## config.mk

```make
export PLATFORM = ihp-sg13g2
export DESIGN_NAME = regfile_sb
export DESIGN_NICKNAME = d
export VERILOG_FILES = /design/src/rtl/rf_pkg.sv /design/src/rtl/rf_scoreboard.sv /design/src/rtl/regfile_sb.sv
export SDC_FILE = /design/constraint.sdc
export NUM_CORES = 2
export LEC_CHECK = 0
export ABC_AREA = 1
export BUFFER_PORTS_ARGS = -buffer_cell sg13g2_buf_2
export CAP_MARGIN = 20
export CORE_MARGIN = 30
export CORE_UTILIZATION = 25
export DETAILED_ROUTE_END_ITERATION = 6
export GPL_TIMING_DRIVEN = 0
export SYNTH_ARGS = -nofsm -noshare
export SYNTH_HDL_FRONTEND = slang
export SYNTH_SLANG_ARGS = --single-unit
export TNS_END_PERCENT = 20
```

## constraint.sdc

```tcl
create_clock -name clk_i -period 19.2 [get_ports clk_i]
set_input_delay 1.92 -clock clk_i [delete_from_list [all_inputs] [get_ports clk_i]]
set_output_delay 1.92 -clock clk_i [all_outputs]
set_load 0.05 [all_outputs]
```

## src/rtl/rf_pkg.sv

```systemverilog
// Shared encodings for the scoreboarded register file: write-back source select and read FSM states.
package rf_pkg;

  typedef enum logic [1:0] {
    WB_ALU  = 2'd0,
    WB_LOAD = 2'd1,
    WB_CSR  = 2'd2,
    WB_NONE = 2'd3
  } wb_sel_e;

  typedef enum logic {
    ST_IDLE = 1'b0,
    ST_WAIT = 1'b1
  } rf_state_e;

endpackage

```

## src/rtl/rf_scoreboard.sv

```systemverilog
// Busy-bit tracker for pending register writes plus a combinational hazard query over NRP read ports.
// Same-cycle reserve and write-back to one register leaves the bit set; register 0 is never busy.
module rf_scoreboard #(
  parameter int NREGS = 32,
  parameter int NRP   = 2,
  localparam int AW   = $clog2(NREGS)
) (
  input  logic                clk_i,
  input  logic                rst_i,
  input  logic                rsv_en_i,
  input  logic [AW-1:0]       rsv_addr_i,
  input  logic                wb_en_i,
  input  logic [AW-1:0]       wb_addr_i,
  input  logic [NRP-1:0]      q_en_i,
  input  logic [NRP*AW-1:0]   q_addr_i,
  output logic                hazard_o,
  output logic [NREGS-1:0]    busy_o
);

  logic [NREGS-1:0] busy_q, busy_d;

  always_comb begin
    busy_d = busy_q;
    if (wb_en_i && wb_addr_i != '0) busy_d[wb_addr_i] = 1'b0;
    // Set after clear so a same-cycle reservation wins.
    if (rsv_en_i && rsv_addr_i != '0) busy_d[rsv_addr_i] = 1'b1;
    busy_d[0] = 1'b0;
  end

  always_comb begin
    hazard_o = 1'b0;
    for (int p = 0; p < NRP; p++) begin
      if (q_en_i[p] && busy_q[q_addr_i[p*AW +: AW]] &&
          !(wb_en_i && wb_addr_i == q_addr_i[p*AW +: AW])) begin
        hazard_o = 1'b1;
      end
    end
  end

  always_ff @(posedge clk_i or posedge rst_i) begin
    if (rst_i) busy_q <= '0;
    else       busy_q <= busy_d;
  end

  assign busy_o = busy_q;

endmodule

```

## src/rtl/regfile_sb.sv

```systemverilog
// Register file with scoreboard-stalled multi-port reads: data one cycle after a hazard-free accept,
// otherwise rd_ready_o drops while waiting on the pending write; write-back bypasses into the capture.
module regfile_sb import rf_pkg::*; #(
  parameter int XLEN  = 32,
  parameter int NREGS = 32,
  parameter int NRP   = 2,
  localparam int AW   = $clog2(NREGS)
) (
  input  logic                 clk_i,
  input  logic                 rst_i,
  input  logic                 rd_req_i,
  output logic                 rd_ready_o,
  input  logic [NRP-1:0]       rs_en_i,
  input  logic [NRP*AW-1:0]    rs_addr_i,
  output logic [NRP*XLEN-1:0]  rs_val_o,
  output logic                 rd_valid_o,
  input  logic                 wb_en_i,
  input  logic [AW-1:0]        wb_addr_i,
  input  logic [1:0]           wb_sel_i,
  input  logic [XLEN-1:0]      alu_result_i,
  input  logic [XLEN-1:0]      load_result_i,
  input  logic [XLEN-1:0]      csr_val_i,
  input  logic                 rsv_en_i,
  input  logic [AW-1:0]        rsv_addr_i,
  output logic [NREGS-1:0]     busy_o
);

  logic [XLEN-1:0]     regs_q [NREGS];
  logic [XLEN-1:0]     regs_d [NREGS];
  rf_state_e           state_q, state_d;
  logic [NRP-1:0]      lat_en_q, lat_en_d;
  logic [NRP*AW-1:0]   lat_addr_q, lat_addr_d;
  logic [NRP*XLEN-1:0] rs_val_q, rs_val_d;
  logic                rd_valid_q, rd_valid_d;

  logic [XLEN-1:0]     wb_data;
  logic                wb_write;
  logic                hazard;
  logic                capture;
  logic [NRP-1:0]      q_en;
  logic [NRP*AW-1:0]   q_addr;

  always_comb begin
    case (wb_sel_e'(wb_sel_i))
      WB_ALU:  wb_data = alu_result_i;
      WB_LOAD: wb_data = load_result_i;
      WB_CSR:  wb_data = csr_val_i;
      default: wb_data = '0;
    endcase
  end

  assign wb_write = wb_en_i && (wb_sel_i != WB_NONE) && (wb_addr_i != '0);

  always_comb begin
    regs_d = regs_q;
    if (wb_write) regs_d[wb_addr_i] = wb_data;
    regs_d[0] = '0;
  end

  // While waiting, the hazard is re-evaluated on the addresses latched at accept.
  assign q_en   = (state_q == ST_WAIT) ? lat_en_q   : rs_en_i;
  assign q_addr = (state_q == ST_WAIT) ? lat_addr_q : rs_addr_i;

  rf_scoreboard #(.NREGS(NREGS), .NRP(NRP)) u_sb (
    .clk_i      (clk_i),
    .rst_i      (rst_i),
    .rsv_en_i   (rsv_en_i),
    .rsv_addr_i (rsv_addr_i),
    .wb_en_i    (wb_en_i),
    .wb_addr_i  (wb_addr_i),
    .q_en_i     (q_en),
    .q_addr_i   (q_addr),
    .hazard_o   (hazard),
    .busy_o     (busy_o)
  );

  always_comb begin
    state_d    = state_q;
    lat_en_d   = lat_en_q;
    lat_addr_d = lat_addr_q;
    capture    = 1'b0;
    rd_ready_o = 1'b0;
    case (state_q)
      ST_IDLE: begin
        rd_ready_o = 1'b1;
        if (rd_req_i) begin
          if (hazard) begin
            lat_en_d   = rs_en_i;
            lat_addr_d = rs_addr_i;
            state_d    = ST_WAIT;
          end else begin
            capture = 1'b1;
          end
        end
      end
      ST_WAIT: begin
        if (!hazard) begin
          capture = 1'b1;
          state_d = ST_IDLE;
        end
      end
      default: state_d = ST_IDLE;
    endcase
  end

  always_comb begin
    rs_val_d   = rs_val_q;
    rd_valid_d = capture;
    if (capture) begin
      for (int p = 0; p < NRP; p++) begin
        if (!q_en[p] || q_addr[p*AW +: AW] == '0)
          rs_val_d[p*XLEN +: XLEN] = '0;
        else if (wb_write && q_addr[p*AW +: AW] == wb_addr_i)
          rs_val_d[p*XLEN +: XLEN] = wb_data;
        else
          rs_val_d[p*XLEN +: XLEN] = regs_q[q_addr[p*AW +: AW]];
      end
    end
  end

  always_ff @(posedge clk_i or posedge rst_i) begin
    if (rst_i) begin
      for (int i = 0; i < NREGS; i++) regs_q[i] <= '0;
      state_q    <= ST_IDLE;
      lat_en_q   <= '0;
      lat_addr_q <= '0;
      rs_val_q   <= '0;
      rd_valid_q <= 1'b0;
    end else begin
      regs_q     <= regs_d;
      state_q    <= state_d;
      lat_en_q   <= lat_en_d;
      lat_addr_q <= lat_addr_d;
      rs_val_q   <= rs_val_d;
      rd_valid_q <= rd_valid_d;
    end
  end

  assign rs_val_o   = rs_val_q;
  assign rd_valid_o = rd_valid_q;

endmodule

```

## ihp-sg13g2_excerpts/config.mk

```make
# Some lines of ihp-sg13g2/config.mk
# The design's config.mk overrides what is set with ?=.
export DONT_USE_CELLS += \
sg13g2_lgcp_1 \
sg13g2_sighold \
sg13g2_slgcp_1 \
sg13g2_dfrbp_2
export IO_PLACER_V ?= Metal2
export IO_PLACER_H ?= Metal3
export CORE_MARGIN ?= 17.5
export PLACE_DENSITY ?= 0.65
export MIN_ROUTING_LAYER    ?= Metal2
export MAX_ROUTING_LAYER    ?= Metal5
```

## ihp-sg13g2_excerpts/tech.lef

```lef
# Some lines of ihp-sg13g2/lef/sg13g2_tech.lef
LAYER Metal2
  TYPE ROUTING ;
  DIRECTION VERTICAL ;
  PITCH 0.48 ;
  WIDTH 0.20 ;
END Metal2
LAYER Metal3
  TYPE ROUTING ;
  DIRECTION HORIZONTAL ;
  PITCH 0.42 ;
  WIDTH 0.20 ;
END Metal3
LAYER Metal4
  TYPE ROUTING ;
  DIRECTION VERTICAL ;
  PITCH 0.48 ;
  WIDTH 0.20 ;
END Metal4
LAYER Metal5
  TYPE ROUTING ;
  DIRECTION HORIZONTAL ;
  PITCH 0.42 ;
  WIDTH 0.20 ;
END Metal5
# Some lines of ihp-sg13g2/lef/sg13g2_stdcell.lef
SITE CoreSite
  CLASS CORE ;
  SIZE 0.48 BY 3.78 ;
END CoreSite
```

## ihp-sg13g2_excerpts/setRC.tcl

```tcl
# Some lines of ihp-sg13g2/setRC.tcl
# kohm/um and pF/um, for estimates until the routed wires are extracted.
set_layer_rc -layer Metal2 -resistance 2.53519E-03 -capacitance 1.69121E-04
set_layer_rc -layer Metal3 -resistance 1.54329E-03 -capacitance 1.82832E-04
set_layer_rc -layer Metal4 -resistance 6.31424E-04 -capacitance 1.66454E-04
set_layer_rc -layer Metal5 -resistance 6.84051E-04 -capacitance 8.57431E-05
set_wire_rc -signal -resistance 2.07259E-03 -capacitance 1.73072E-04
set_wire_rc -clock -resistance 2.48603E-03 -capacitance 1.44812E-04
```

## ihp-sg13g2_excerpts/cells.lib

```liberty
/* Parts of the Liberty data used for synthesis and timing (excerpt, values as in the source). It
   holds, for a selection of cell families, the type with the most instances after synthesis. It
   also covers part of the worst setup path after layout. Delay tables are given for some arcs of
   that path, cut to the rows and columns near its slews and loads. Further tables are examples,
   with their first few index points only. Other cells, attributes and tables are omitted. */
/* ihp-sg13g2/lib/sg13g2_stdcell_typ_1p20V_25C.lib */
library (sg13g2_stdcell_typ_1p20V_25C) {
  delay_model : table_lookup;
  capacitive_load_unit (1,pf);
  leakage_power_unit : "1pW";
  time_unit : "1ns";
  voltage_unit : "1V";
  nom_temperature : 25;
  nom_voltage : 1.2;
  operating_conditions (sg13g2_stdcell_typ_1p20V_25C) {
    process : 1;
    temperature : 25;
    voltage : 1.2;
  }
  lu_table_template (TIMING_DELAY_7x7ds1) {
    variable_1 : input_net_transition;
    variable_2 : total_output_net_capacitance;
  }
  power_lut_template (passive_POWER_7x1ds1) {
    variable_1 : input_transition_time;
  }
  cell (sg13g2_a21oi_1) {
    area : 9.072;
    cell_leakage_power : 114.477;
    pin (Y) {
      direction : "output";
      function : "!((A1*A2)+B1)";
      max_capacitance : 0.3;
      timing () {
        related_pin : "A1";
        timing_sense : negative_unate;
        timing_type : combinational;
        cell_rise (TIMING_DELAY_7x7ds1) {
          index_1 ("0.0966, 0.174, 0.3294");
          index_2 ("0.001, 0.0234, 0.039");
          values ( \
            "0.0726478, 0.211162, 0.301619", \
            "0.0867366, 0.238452, 0.33006", \
            "0.104241, 0.286579, 0.384197" \
          );
        }
      }
    }
    pin (A1) {
      direction : "input";
      capacitance : 0.00301392;
    }
    pin (A2) {
      direction : "input";
      capacitance : 0.00304949;
    }
    pin (B1) {
      direction : "input";
      capacitance : 0.00287829;
    }
  }
  cell (sg13g2_buf_4) {
    area : 14.5152;
    pin (X) {
      direction : "output";
      function : "A";
      max_capacitance : 1.2;
      timing () {
        related_pin : "A";
        timing_sense : positive_unate;
        timing_type : combinational;
        cell_rise (TIMING_DELAY_7x7ds1) {
          index_1 ("0.3294, 0.6408");
          index_2 ("0.001, 0.0936, 0.156");
          values ( \
            "0.186016, 0.270647, 0.313167", \
            "0.250398, 0.343617, 0.387176" \
          );
        }
      }
    }
    pin (A) {
      direction : "input";
      capacitance : 0.00370215;
    }
  }
  cell (sg13g2_buf_8) {
    area : 23.5872;
    pin (X) {
      direction : "output";
      function : "A";
      max_capacitance : 2.4;
      timing () {
        related_pin : "A";
        timing_sense : positive_unate;
        timing_type : combinational;
        cell_rise (TIMING_DELAY_7x7ds1) {
          index_1 ("0.0186, 0.0966, 0.174, 0.3294");
          index_2 ("0.001, 0.1872, 0.312");
          values ( \
            "0.0558704, 0.128711, 0.172578", \
            "0.0936785, 0.167695, 0.211413", \
            "0.118276, 0.194256, 0.23788", \
            "0.153844, 0.234287, 0.277558" \
          );
        }
      }
    }
    pin (A) {
      direction : "input";
      capacitance : 0.00856578;
    }
  }
  cell (sg13g2_dfrbpq_1) {
    area : 48.9888;
    cell_leakage_power : 510.516;
    pin (Q) {
      direction : "output";
      function : "IQ";
      max_capacitance : 0.3;
    }
    pin (CLK) {
      direction : "input";
      capacitance : 0.00276968;
      internal_power () {
        rise_power (passive_POWER_7x1ds1) {
          index_1 ("0.0186, 0.0966");
          values ( \
            "0.0110468, 0.0106605" \
          );
        }
      }
    }
    pin (D) {
      direction : "input";
      capacitance : 0.00141962;
    }
    pin (RESET_B) {
      direction : "input";
      capacitance : 0.00508666;
    }
    ff (IQ,IQN) {
      clear : "RESET_B'";
      clocked_on : "CLK";
      next_state : "D";
    }
  }
  cell (sg13g2_nand2_1) {
    area : 7.2576;
    cell_leakage_power : 81.2456;
    pin (Y) {
      direction : "output";
      function : "!(A*B)";
      max_capacitance : 0.3;
      timing () {
        related_pin : "A";
        timing_sense : negative_unate;
        timing_type : combinational;
        cell_fall (TIMING_DELAY_7x7ds1) {
          index_1 ("0.0186, 0.0966, 0.174");
          index_2 ("0.0234, 0.039");
          values ( \
            "0.124142, 0.187883", \
            "0.165599, 0.230177", \
            "0.201198, 0.27019" \
          );
        }
      }
    }
    pin (A) {
      direction : "input";
      capacitance : 0.00288593;
    }
    pin (B) {
      direction : "input";
      capacitance : 0.00297812;
    }
  }
  cell (sg13g2_nand2_2) {
    area : 10.8864;
    pin (Y) {
      direction : "output";
      function : "!(A*B)";
      max_capacitance : 0.6;
      timing () {
        related_pin : "B";
        timing_sense : negative_unate;
        timing_type : combinational;
        cell_rise (TIMING_DELAY_7x7ds1) {
          index_1 ("0.0186, 0.0966, 0.174");
          index_2 ("0.001, 0.0468, 0.078");
          values ( \
            "0.0246127, 0.0903247, 0.133784", \
            "0.0487727, 0.133504, 0.17829", \
            "0.0611994, 0.168046, 0.21761" \
          );
        }
      }
    }
    pin (A) {
      direction : "input";
      capacitance : 0.00559162;
    }
    pin (B) {
      direction : "input";
      capacitance : 0.00571313;
    }
  }
  cell (sg13g2_nor2_2) {
    area : 10.8864;
    pin (Y) {
      direction : "output";
      function : "!(A+B)";
      max_capacitance : 0.3;
      timing () {
        related_pin : "A";
        timing_sense : negative_unate;
        timing_type : combinational;
        cell_rise (TIMING_DELAY_7x7ds1) {
          index_1 ("0.174, 0.3294, 0.6408");
          index_2 ("0.001, 0.0234, 0.039");
          values ( \
            "0.0745904, 0.16073, 0.209575", \
            "0.0886413, 0.198483, 0.254663", \
            "0.103554, 0.253653, 0.325128" \
          );
        }
      }
    }
    pin (A) {
      direction : "input";
      capacitance : 0.00580332;
    }
    pin (B) {
      direction : "input";
      capacitance : 0.00560432;
    }
  }
}
```

-- Yosys cells after proc, flatten, opt, wreduce, memory -nomap -nowiden
Cells that the tools add are included.
- register bits after elaboration: 1101
- input port bits: 125
- output and inout port bits: 98
- word-level logic and storage cells: 123
- order comparisons: 10
- equality and inequality tests: 7
- mux-type cells: 35
- bitwise gates (word level): 7
- reductions and logical operators: 27
- operators with widths (kind ; number):
    1024-bit bitwise mux ; 1
    32-bit 2-to-1 mux ; 11
    32-bit binary-select mux with 5-bit select ; 2
    32-bit demux with 5-bit select ; 1
    32-bit case mux with 3 select lines ; 1
    32-bit AND ; 1
    32-bit NOT ; 1
    32-bit bitwise OR ; 1
    5-bit by 6-bit < comparator with 1-bit output (second input constant) ; 4
    5-bit == test ; 4
    6-bit greater-or-equal comparator (second input constant) ; 3
    5-bit NOT with 6-bit output ; 3
    1-bit logical AND ; 15
    1-bit 2-to-1 mux ; 11
    1-bit binary-select mux with 5-bit select ; 2
    1-bit demux with 5-bit select ; 2
    5-bit by 1-bit greater-or-equal comparator with 1-bit output (second input constant) ; 2
    5-bit logical NOT ; 2
    10-bit 2-to-1 mux ; 1
    5-bit nonzero test ; 2
    6-bit by 1-bit < comparator with 1-bit output (second input constant) ; 1
    1-bit logical NOT ; 4
    1-bit case mux with 2 select lines ; 2
    3-bit AND reduction ; 1
    other kinds (7) ; 8

-- Longest topological paths before layout
- depth in word-level cells: 10
- depth in mapped cells: 25
- mapped depth without buffers: 17

-- Hierarchy
Synthesis repeated with hierarchy kept, for this count alone.
- cells, all modules: 8950
- area total of the unflattened synthesis: 123362.3 um2
- by module, submodules not included (module ; times used ; cells an instance ; area an instance (um2) ; seq. area each (um2)):
    regfile_sb ; 1 ; 8604 ; 119111.2 ; 52418.0
    rf_scoreboard ; 1 ; 346 ; 4251.1 ; 1518.7

-- Worst setup path before layout
OpenSTA, ideal clock, no wires.
- kind: input port to flip-flop
- start: input port rs_addr_i[0]
- end: register rs_val_q[36], in the netlist rs_val_o[36]
- library setup time: 118 ps
- arrival: 3173 ps
- required time: 19082 ps
- setup slack: 15909 ps
- stages: 21
- path buffers: 8
- cell sequence: nand2_2 > buf_8 > nand2_2 > buf_8 > nor2_2 > buf_8 > buf_16 > a21oi_2 > nand3_1 > nor2b_2 > nor2_2 > nor2b_1 > nand2_2 > nand2_2 > buf_8 > nor2b_2 > buf_8 > buf_16 > buf_16 > nand2_2 > nand2_2
- word-level cells in the longest chain between the ends: 10
- elaborated cells between the ends (all ways): 13
- classes of those cells: eq/ne: 1; mux: 8; reduce/logical: 4
- RTL lines (item ; line ; text):
    start: declaration ; regfile_sb.sv:14 ; input logic [NRP*AW-1:0] rs_addr_i,
    10-bit 2-to-1 mux (*) ; regfile_sb.sv:62 ; assign q_addr = (state_q == ST_WAIT) ? lat_addr_q : rs_addr_i;
    1-bit binary-select mux with 5-bit select / 5-bit == test (equally long branches) ; rf_scoreboard.sv:33, rf_scoreboard.sv:34 ;
    1-bit 2-to-1 mux (not written as such) / 1-bit logical AND (equally long branches) ; rf_scoreboard.sv:33, rf_scoreboard.sv:34 ;
    1-bit logical AND / 1-bit logical NOT (equally long branches) ; rf_scoreboard.sv:33, rf_scoreboard.sv:34 ;
    1-bit logical AND (*) ; rf_scoreboard.sv:33 ; if (q_en_i[p] && busy_q[q_addr_i[p*AW +: AW]] &&
    1-bit 2-to-1 mux (*) (2 in a row) ; rf_scoreboard.sv:33 ;
    1-bit 2-to-1 mux (*) ; regfile_sb.sv:87, regfile_sb.sv:97 ;
    1-bit 2-to-1 mux ; regfile_sb.sv:86 ; if (rd_req_i) begin
    1-bit case mux with 2 select lines (*) ; regfile_sb.sv:83 ; case (state_q)
    end signal: assignment ; regfile_sb.sv:134 ; rs_val_q <= rs_val_d;
    end: declaration ; regfile_sb.sv:33 ; logic [NRP*XLEN-1:0] rs_val_q, rs_val_d;
Mark *: on every way between the ends. The rest lies on a longest branch, timed or not. The select of a mux whose other input is x is not followed.
A chain may end at the register's enable or synchronous reset.

-- Worst setup path after layout
- start: input port rs_addr_i[5]
- end: register rs_val_q[35], in the netlist rs_val_o[35]
- word-level cells in the longest chain between the ends: 9
- elaborated cells between the ends (all ways): 22
- classes of those cells: eq/ne: 2; mux: 12; bitwise: 1; reduce/logical: 7
- RTL lines (item ; line):
    10-bit 2-to-1 mux (*) ; regfile_sb.sv:62
    1-bit binary-select mux with 5-bit select / 5-bit == test (equally long branches) ; rf_scoreboard.sv:33, rf_scoreboard.sv:34, regfile_sb.sv:113
    1-bit 2-to-1 mux (not written as such) / 1-bit logical AND (equally long branches) ; rf_scoreboard.sv:33, rf_scoreboard.sv:34
    1-bit logical AND / 1-bit logical NOT (equally long branches) ; rf_scoreboard.sv:33, rf_scoreboard.sv:34
    1-bit logical AND ; rf_scoreboard.sv:33
    1-bit 2-to-1 mux ; rf_scoreboard.sv:33
    1-bit 2-to-1 mux ; regfile_sb.sv:87, regfile_sb.sv:97
    1-bit 2-to-1 mux ; regfile_sb.sv:86
    1-bit case mux with 2 select lines ; regfile_sb.sv:83
Marked as above.

-- Cells and area after synthesis, for the excerpt's cell types
- instances and area (cell ; number ; total area (um2)):
    nand2_1 ; 1541 ; 11184.0
    a21oi_1 ; 1295 ; 11748.2
    dfrbpq_1 ; 1101 ; 53936.7
    buf_4 ; 135 ; 1959.6
    nand2_2 ; 116 ; 1262.8
    buf_8 ; 107 ; 2523.8
    nor2_2 ; 11 ; 119.8
    other types (25) ; 3924 ; 35141.1
    total ; 8230 ; 117875.9

-- Cell delays on the worst setup path of the routed design
With extracted wires. A load is pins plus wire; the timer also models wire resistance, so a delay can differ from the table's value at that load.
- kind: input port to flip-flop
- input arrival: 1.9200 ns
- arc by arc (cell ; timing arc ; edges ; input wire delay (ns) ; input slew (ns) ; fanout ; output load (pF) ; cell delay (ns)):
    buf_2 ; A to X ; fall to fall ; 0.0002 ; 0.0004 ; 3 ; 0.0162 ; 0.0728
    nand2_2 ; B to Y ; fall to rise ; 0.0003 ; 0.0363 ; 1 ; 0.0092 ; 0.0426
    buf_8 ; A to X ; rise to rise ; 0.0000 ; 0.0342 ; 2 ; 0.0286 ; 0.0740
    buf_1 ; A to X ; rise to rise ; 0.0002 ; 0.0276 ; 8 ; 0.0789 ; 0.2717
    nand2_2 ; A to Y ; rise to fall ; 0.0011 ; 0.3245 ; 1 ; 0.0099 ; 0.1119
    buf_8 ; A to X ; fall to fall ; 0.0001 ; 0.0847 ; 3 ; 0.0186 ; 0.1008
    buf_1 ; A to X ; fall to fall ; 0.0002 ; 0.0245 ; 8 ; 0.0562 ; 0.1831
    nor2_2 ; A to Y ; fall to rise ; 0.0002 ; 0.1780 ; 1 ; 0.0103 ; 0.1111
    buf_8 ; A to X ; rise to rise ; 0.0001 ; 0.0742 ; 3 ; 0.0405 ; 0.0979
    buf_1 ; A to X ; rise to rise ; 0.0000 ; 0.0345 ; 8 ; 0.0710 ; 0.2541
    buf_8 ; A to X ; rise to rise ; 0.0017 ; 0.2927 ; 3 ; 0.0929 ; 0.1808
    buf_1 ; A to X ; rise to rise ; 0.0005 ; 0.0671 ; 8 ; 0.1498 ; 0.4767
    buf_4 ; A to X ; rise to rise ; 0.0224 ; 0.6116 ; 3 ; 0.0820 ; 0.3207
    buf_1 ; A to X ; rise to rise ; 0.0007 ; 0.1148 ; 8 ; 0.1461 ; 0.4911
    buf_4 ; A to X ; rise to rise ; 0.0045 ; 0.5947 ; 3 ; 0.0610 ; 0.2988
    buf_1 ; A to X ; rise to rise ; 0.0006 ; 0.0928 ; 8 ; 0.1744 ; 0.5579
    a22oi_1 ; A1 to Y ; rise to fall ; 0.0210 ; 0.7065 ; 1 ; 0.0046 ; 0.2050
    nand2_1 ; A to Y ; fall to rise ; 0.0000 ; 0.1623 ; 1 ; 0.0046 ; 0.0694
    a22oi_1 ; B2 to Y ; rise to fall ; 0.0000 ; 0.0541 ; 1 ; 0.0290 ; 0.1699
    nand2_1 ; A to Y ; fall to rise ; 0.0013 ; 0.2701 ; 1 ; 0.0035 ; 0.0774
    nand2_1 ; A to Y ; rise to fall ; 0.0000 ; 0.0660 ; 1 ; 0.0355 ; 0.1982
    a21oi_1 ; A1 to Y ; fall to rise ; 0.0016 ; 0.2585 ; 1 ; 0.0300 ; 0.3042
    nand2_2 ; B to Y ; rise to fall ; 0.0015 ; 0.2740 ; 1 ; 0.0079 ; 0.1046
    nand2_2 ; A to Y ; fall to rise ; 0.0001 ; 0.0634 ; 1 ; 0.0033 ; 0.0352
- arrival: 6.7883 ns
- required time: 19.5367 ns
- setup slack: 12.7484 ns

==> run summary <==
Yosys attributes the largest share of cell area to sg13g2_dfrbpq_1 46%, sg13g2_a21oi_1 10%, sg13g2_nand2_1 9.5%. The tap cell count is 0. In this run the count of I/O pins placed on the die edge is 223.

Initial antenna violation count: 18. The number of port buffers works out to 215. The tool flagged a number of max-cap violations equal to 0. The number of stages on the worst hold path works out to 2. Setup slack closes at 12750 ps.

The critical path goes through buf_2, nand2_2, buf_8, buf_1, nand2_2, buf_8, buf_1, nor2_2, buf_8, buf_1, buf_8, buf_1, buf_4, buf_1, buf_4, buf_1, a22oi_1, nand2_1, a22oi_1, nand2_1, nand2_1, a21oi_1, nand2_2, nand2_2. Clock tree synthesis selected as its root buffer the cell sg13g2_buf_16. The logs give 187 for the number of buffers created by CTS and 0 for the number of failing hold endpoints at the final stage. The number of vias per cell after detailed routing came out at 8.58. The effective utilization at floorplan was 0.251. For the total number of clock tree sinks, the log shows 1101.

For the pin with the worst max-slew slack, the measured transition is 1060 ps. On the worst path, the slowest cell contributes a delay of 560 ps. The average instance area after synthesis works out to 14.3 sq um.

The logs give 3 for the max-fanout violation count and 29.4 ps for the final clock skew. The area fraction of the dominant cell type after synthesis is 0.458, and the final setup TNS is 0 ps. The longest clock path from root to sink contains 4 buffers. The share of the yosys chip area belonging to registers was 0.458. The cell leakage power is 21600 nW, and the synthesized area is 118000 sq um. The run gives 542000 um as the HPWL after detailed placement.

Data on the critical path is required at its endpoint by 19540 ps. The last weighted congestion value of the routability-driven placer was 0.724; the ratio of final minimum period to clock period was 0.336. The worst setup path is captured at a flop. After layout, the minimum clock period comes to 6450 ps. The number of endpoints failing setup at the final stage came out at 0. The worst hold path begins at lat_en_q[1]. TritonCTS built the clock tree. The worst hold path terminates at lat_en_q[1].

The logic depth of the worst register-to-register path was 22; the post-synth net total was 8355. The run finished, with violations left. Once the clock tree was built, the setup fixing pass inserted 0 buffers.

The worst setup path is launched from an input port. The iteration count of the initial detailed-routing pass came out at 7. The quantity of hold-fixing buffers added after cts was 0. The total overflow reported by the global router is 0. The die is 747 um wide. The die covers 558000 sq um. Hold is met by 288 ps. The largest net degree at the start of global routing came out at 17. The final layout net count was 9653; the largest driver fanout on the critical path was 8. The worst setup path is of the in -> reg kind. The logs give 5 for the level count of the clock H-tree and 0.146 for the overall global routing resource usage. After detailed routing, the average wire length per cell comes to 69.3 um. After detailed routing, the number of remaining DRC violations is 6. After layout, the design draws a total of 10.7 mW. The later pin in the worst-skew pair is clocked with a latency of 470 ps. Data arrives at the worst endpoint at 6790 ps. The worst slew margin relative to its limit was 0.579; the global-route wire length before repair was 823000 um. The cell family contributing the most delay on the critical path is buffers and inverters. The run gives 0 as the number of slew-limit violations in the final report.

Clock-pin slew was measured on the worst setup and hold paths at 20 ps. The run gives 12660 ps as the post-placement setup slack. The maximum vdd drop is 4130 uV. The number of synthesis warnings came out at 1. The share of post-route cells with drive strength above 1 was 0.120; the register-to-register path setup slack was 13760 ps. Relative to the synthesized area, the layout overhead comes to 14.8%. Together, buffers and inverters on the worst path number 13.

In this design, the critical path's most frequently occurring cell is sg13g2_buf_1. Setup repair after global routing left no endpoint under its margin. The checks that failed: design-rule violations, max-fanout violations. The run gives 135000 sq um as the summed area of non-filler cells in the final layout. The core region is 470000 sq um.

Slowest cell on the critical path: sg13g2_buf_1. In this run, post-CTS repair resized a total of 0 instances. In this run, synthesis produced a sequential element count of 1101. Timing would allow up to 155 MHz. Once placement finished, the instance area stood at 126000 sq um. Counting distinct cell types in the post-synthesis netlist gives 32.

The first routing iteration left 16274 violations. After technology mapping, the gate count stands at 8230. The worst hold path belongs to the class reg -> reg. The logs give 181 for the number of standard-cell rows in the floorplan and 69478 for the via count of the first global-routing pass. The die is 747 um tall.

For this block, the routed nets add up to 662000 um of wire. The endpoint identified for the worst register-to-register timing path is rs_val_o[35]. Remaining number of nets flagged by the antenna check after routing: 0. Power spread over the standard cell area amounts to 79.0 nW/um^2. The detailed router placed 81891 vias in this run. The largest area contributor in the netlist is sg13g2_dfrbpq_1. The tools report the startpoint of the worst register-to-register path as state_q.
per-stage QoR:
step / util / std cells
final: 0.288 / 9548
after global routing: 0.288 / 9543
after CTS: 0.288 / 9538
after detailed placement: 0.269 / 9339
after global placement: 0.255 / 8445
after floorplan: - / 8230
cell families after synthesis:
| logic type | count (synthesis) | synth area share |
|---|---|---|
| simple gates | 3358 | 0.224 |
| compound gates | 2238 | 0.176 |
| buf+inv | 1281 | 0.104 |
| flops | 1101 | 0.458 |
| mux | 244 | 0.0376 |
| xor+xnor | 7 | 0.000862 |
| other cells | 1 | 0.0000616 |
Yosys cell counts, drive strengths merged:
library cell  number
a21o               4
a21oi           1297
a221oi             7
a22oi            197
and2               9
and3              18
buf              800
dfrbpq          1101
inv              481
mux2             244
nand2           1657
nand2b            66
nand3            520
nand3b             2
nor2             905
nor2b            108
nor3              73
o21ai            733
tielo              1
xnor2              7
sequential cells by signal (all words and copies together), names as in the netlist:
name,count
u_sb.busy_o,31
state_q,1
rs_val_o,64
rd_valid_o,1
regs_q,992
lat_en_q,2
lat_addr_q,10
worst max path at each step:
stage,startpoint,to,slack (ps),cells past startpoint
after detailed placement,rs_addr_i[5],rs_val_o[61],12660,24
after global routing,rs_addr_i[5],rs_val_o[46],13190,23
after floorplan,rst_i,lat_addr_q[0],7830,1
final,rs_addr_i[5],rs_val_o[35],12750,24
after CTS,rs_addr_i[5],rs_val_o[61],13250,24
after global placement,rst_i,regs_q[403],2780,2
where the power goes:
part	internal [mW]	total, mW	switching, mW
registers	3.78	4.05	0.262
clock network	1.49	2.34	0.824
logic	1.08	4.31	3.23
total	6.36	10.7	4.32
final cells by class:
| cell class | count | area [sq um] |
|---|---|---|
| diodes | 10 | 54.4 |
| plain buffers | 800 | 9630 |
| clock buffers | 197 | 8940 |
| clock inverters | 2 | 12.7 |
| fillers | 31648 | 334000 |
| inverters | 481 | 2680 |
| multi-input cells | 5847 | 51600 |
| flip-flops and latches | 1101 | 53900 |
| tie cells | 1 | 7.26 |
| repair buffers | 1109 | 8440 |
routing by layer:
metal	wire, um	track usage	vias up
Metal1	-	-	30722
Metal2	197000	0.255	36579
Metal3	250000	0.219	10525
Metal4	156000	0.0904	4065
Metal5	58100	0.0273	-
worst min-delay path, stage by stage (launching register included):
cell and delay (ps):
sg13g2_dfrbpq_1 170, sg13g2_nand2_1 40, sg13g2_nand2_1 40
layout by cell type (no fill, tap or decap), types with 197 or more instances in the layout:
cell type | Yosys | final
sg13g2_buf_2 | 330 | 545
sg13g2_inv_1 | 468 | 468
sg13g2_a22oi_1 | 197 | 197
sg13g2_o21ai_1 | 733 | 733
sg13g2_nand3_1 | 520 | 520
sg13g2_nand2_1 | 1541 | 1541
sg13g2_buf_1 | 215 | 1109
sg13g2_dfrbpq_1 | 1101 | 1101
sg13g2_a21oi_1 | 1295 | 1295
sg13g2_mux2_1 | 244 | 244
sg13g2_buf_16 | 13 | 210
sg13g2_nor2_1 | 894 | 894
Power figures use the tool's default switching activity.
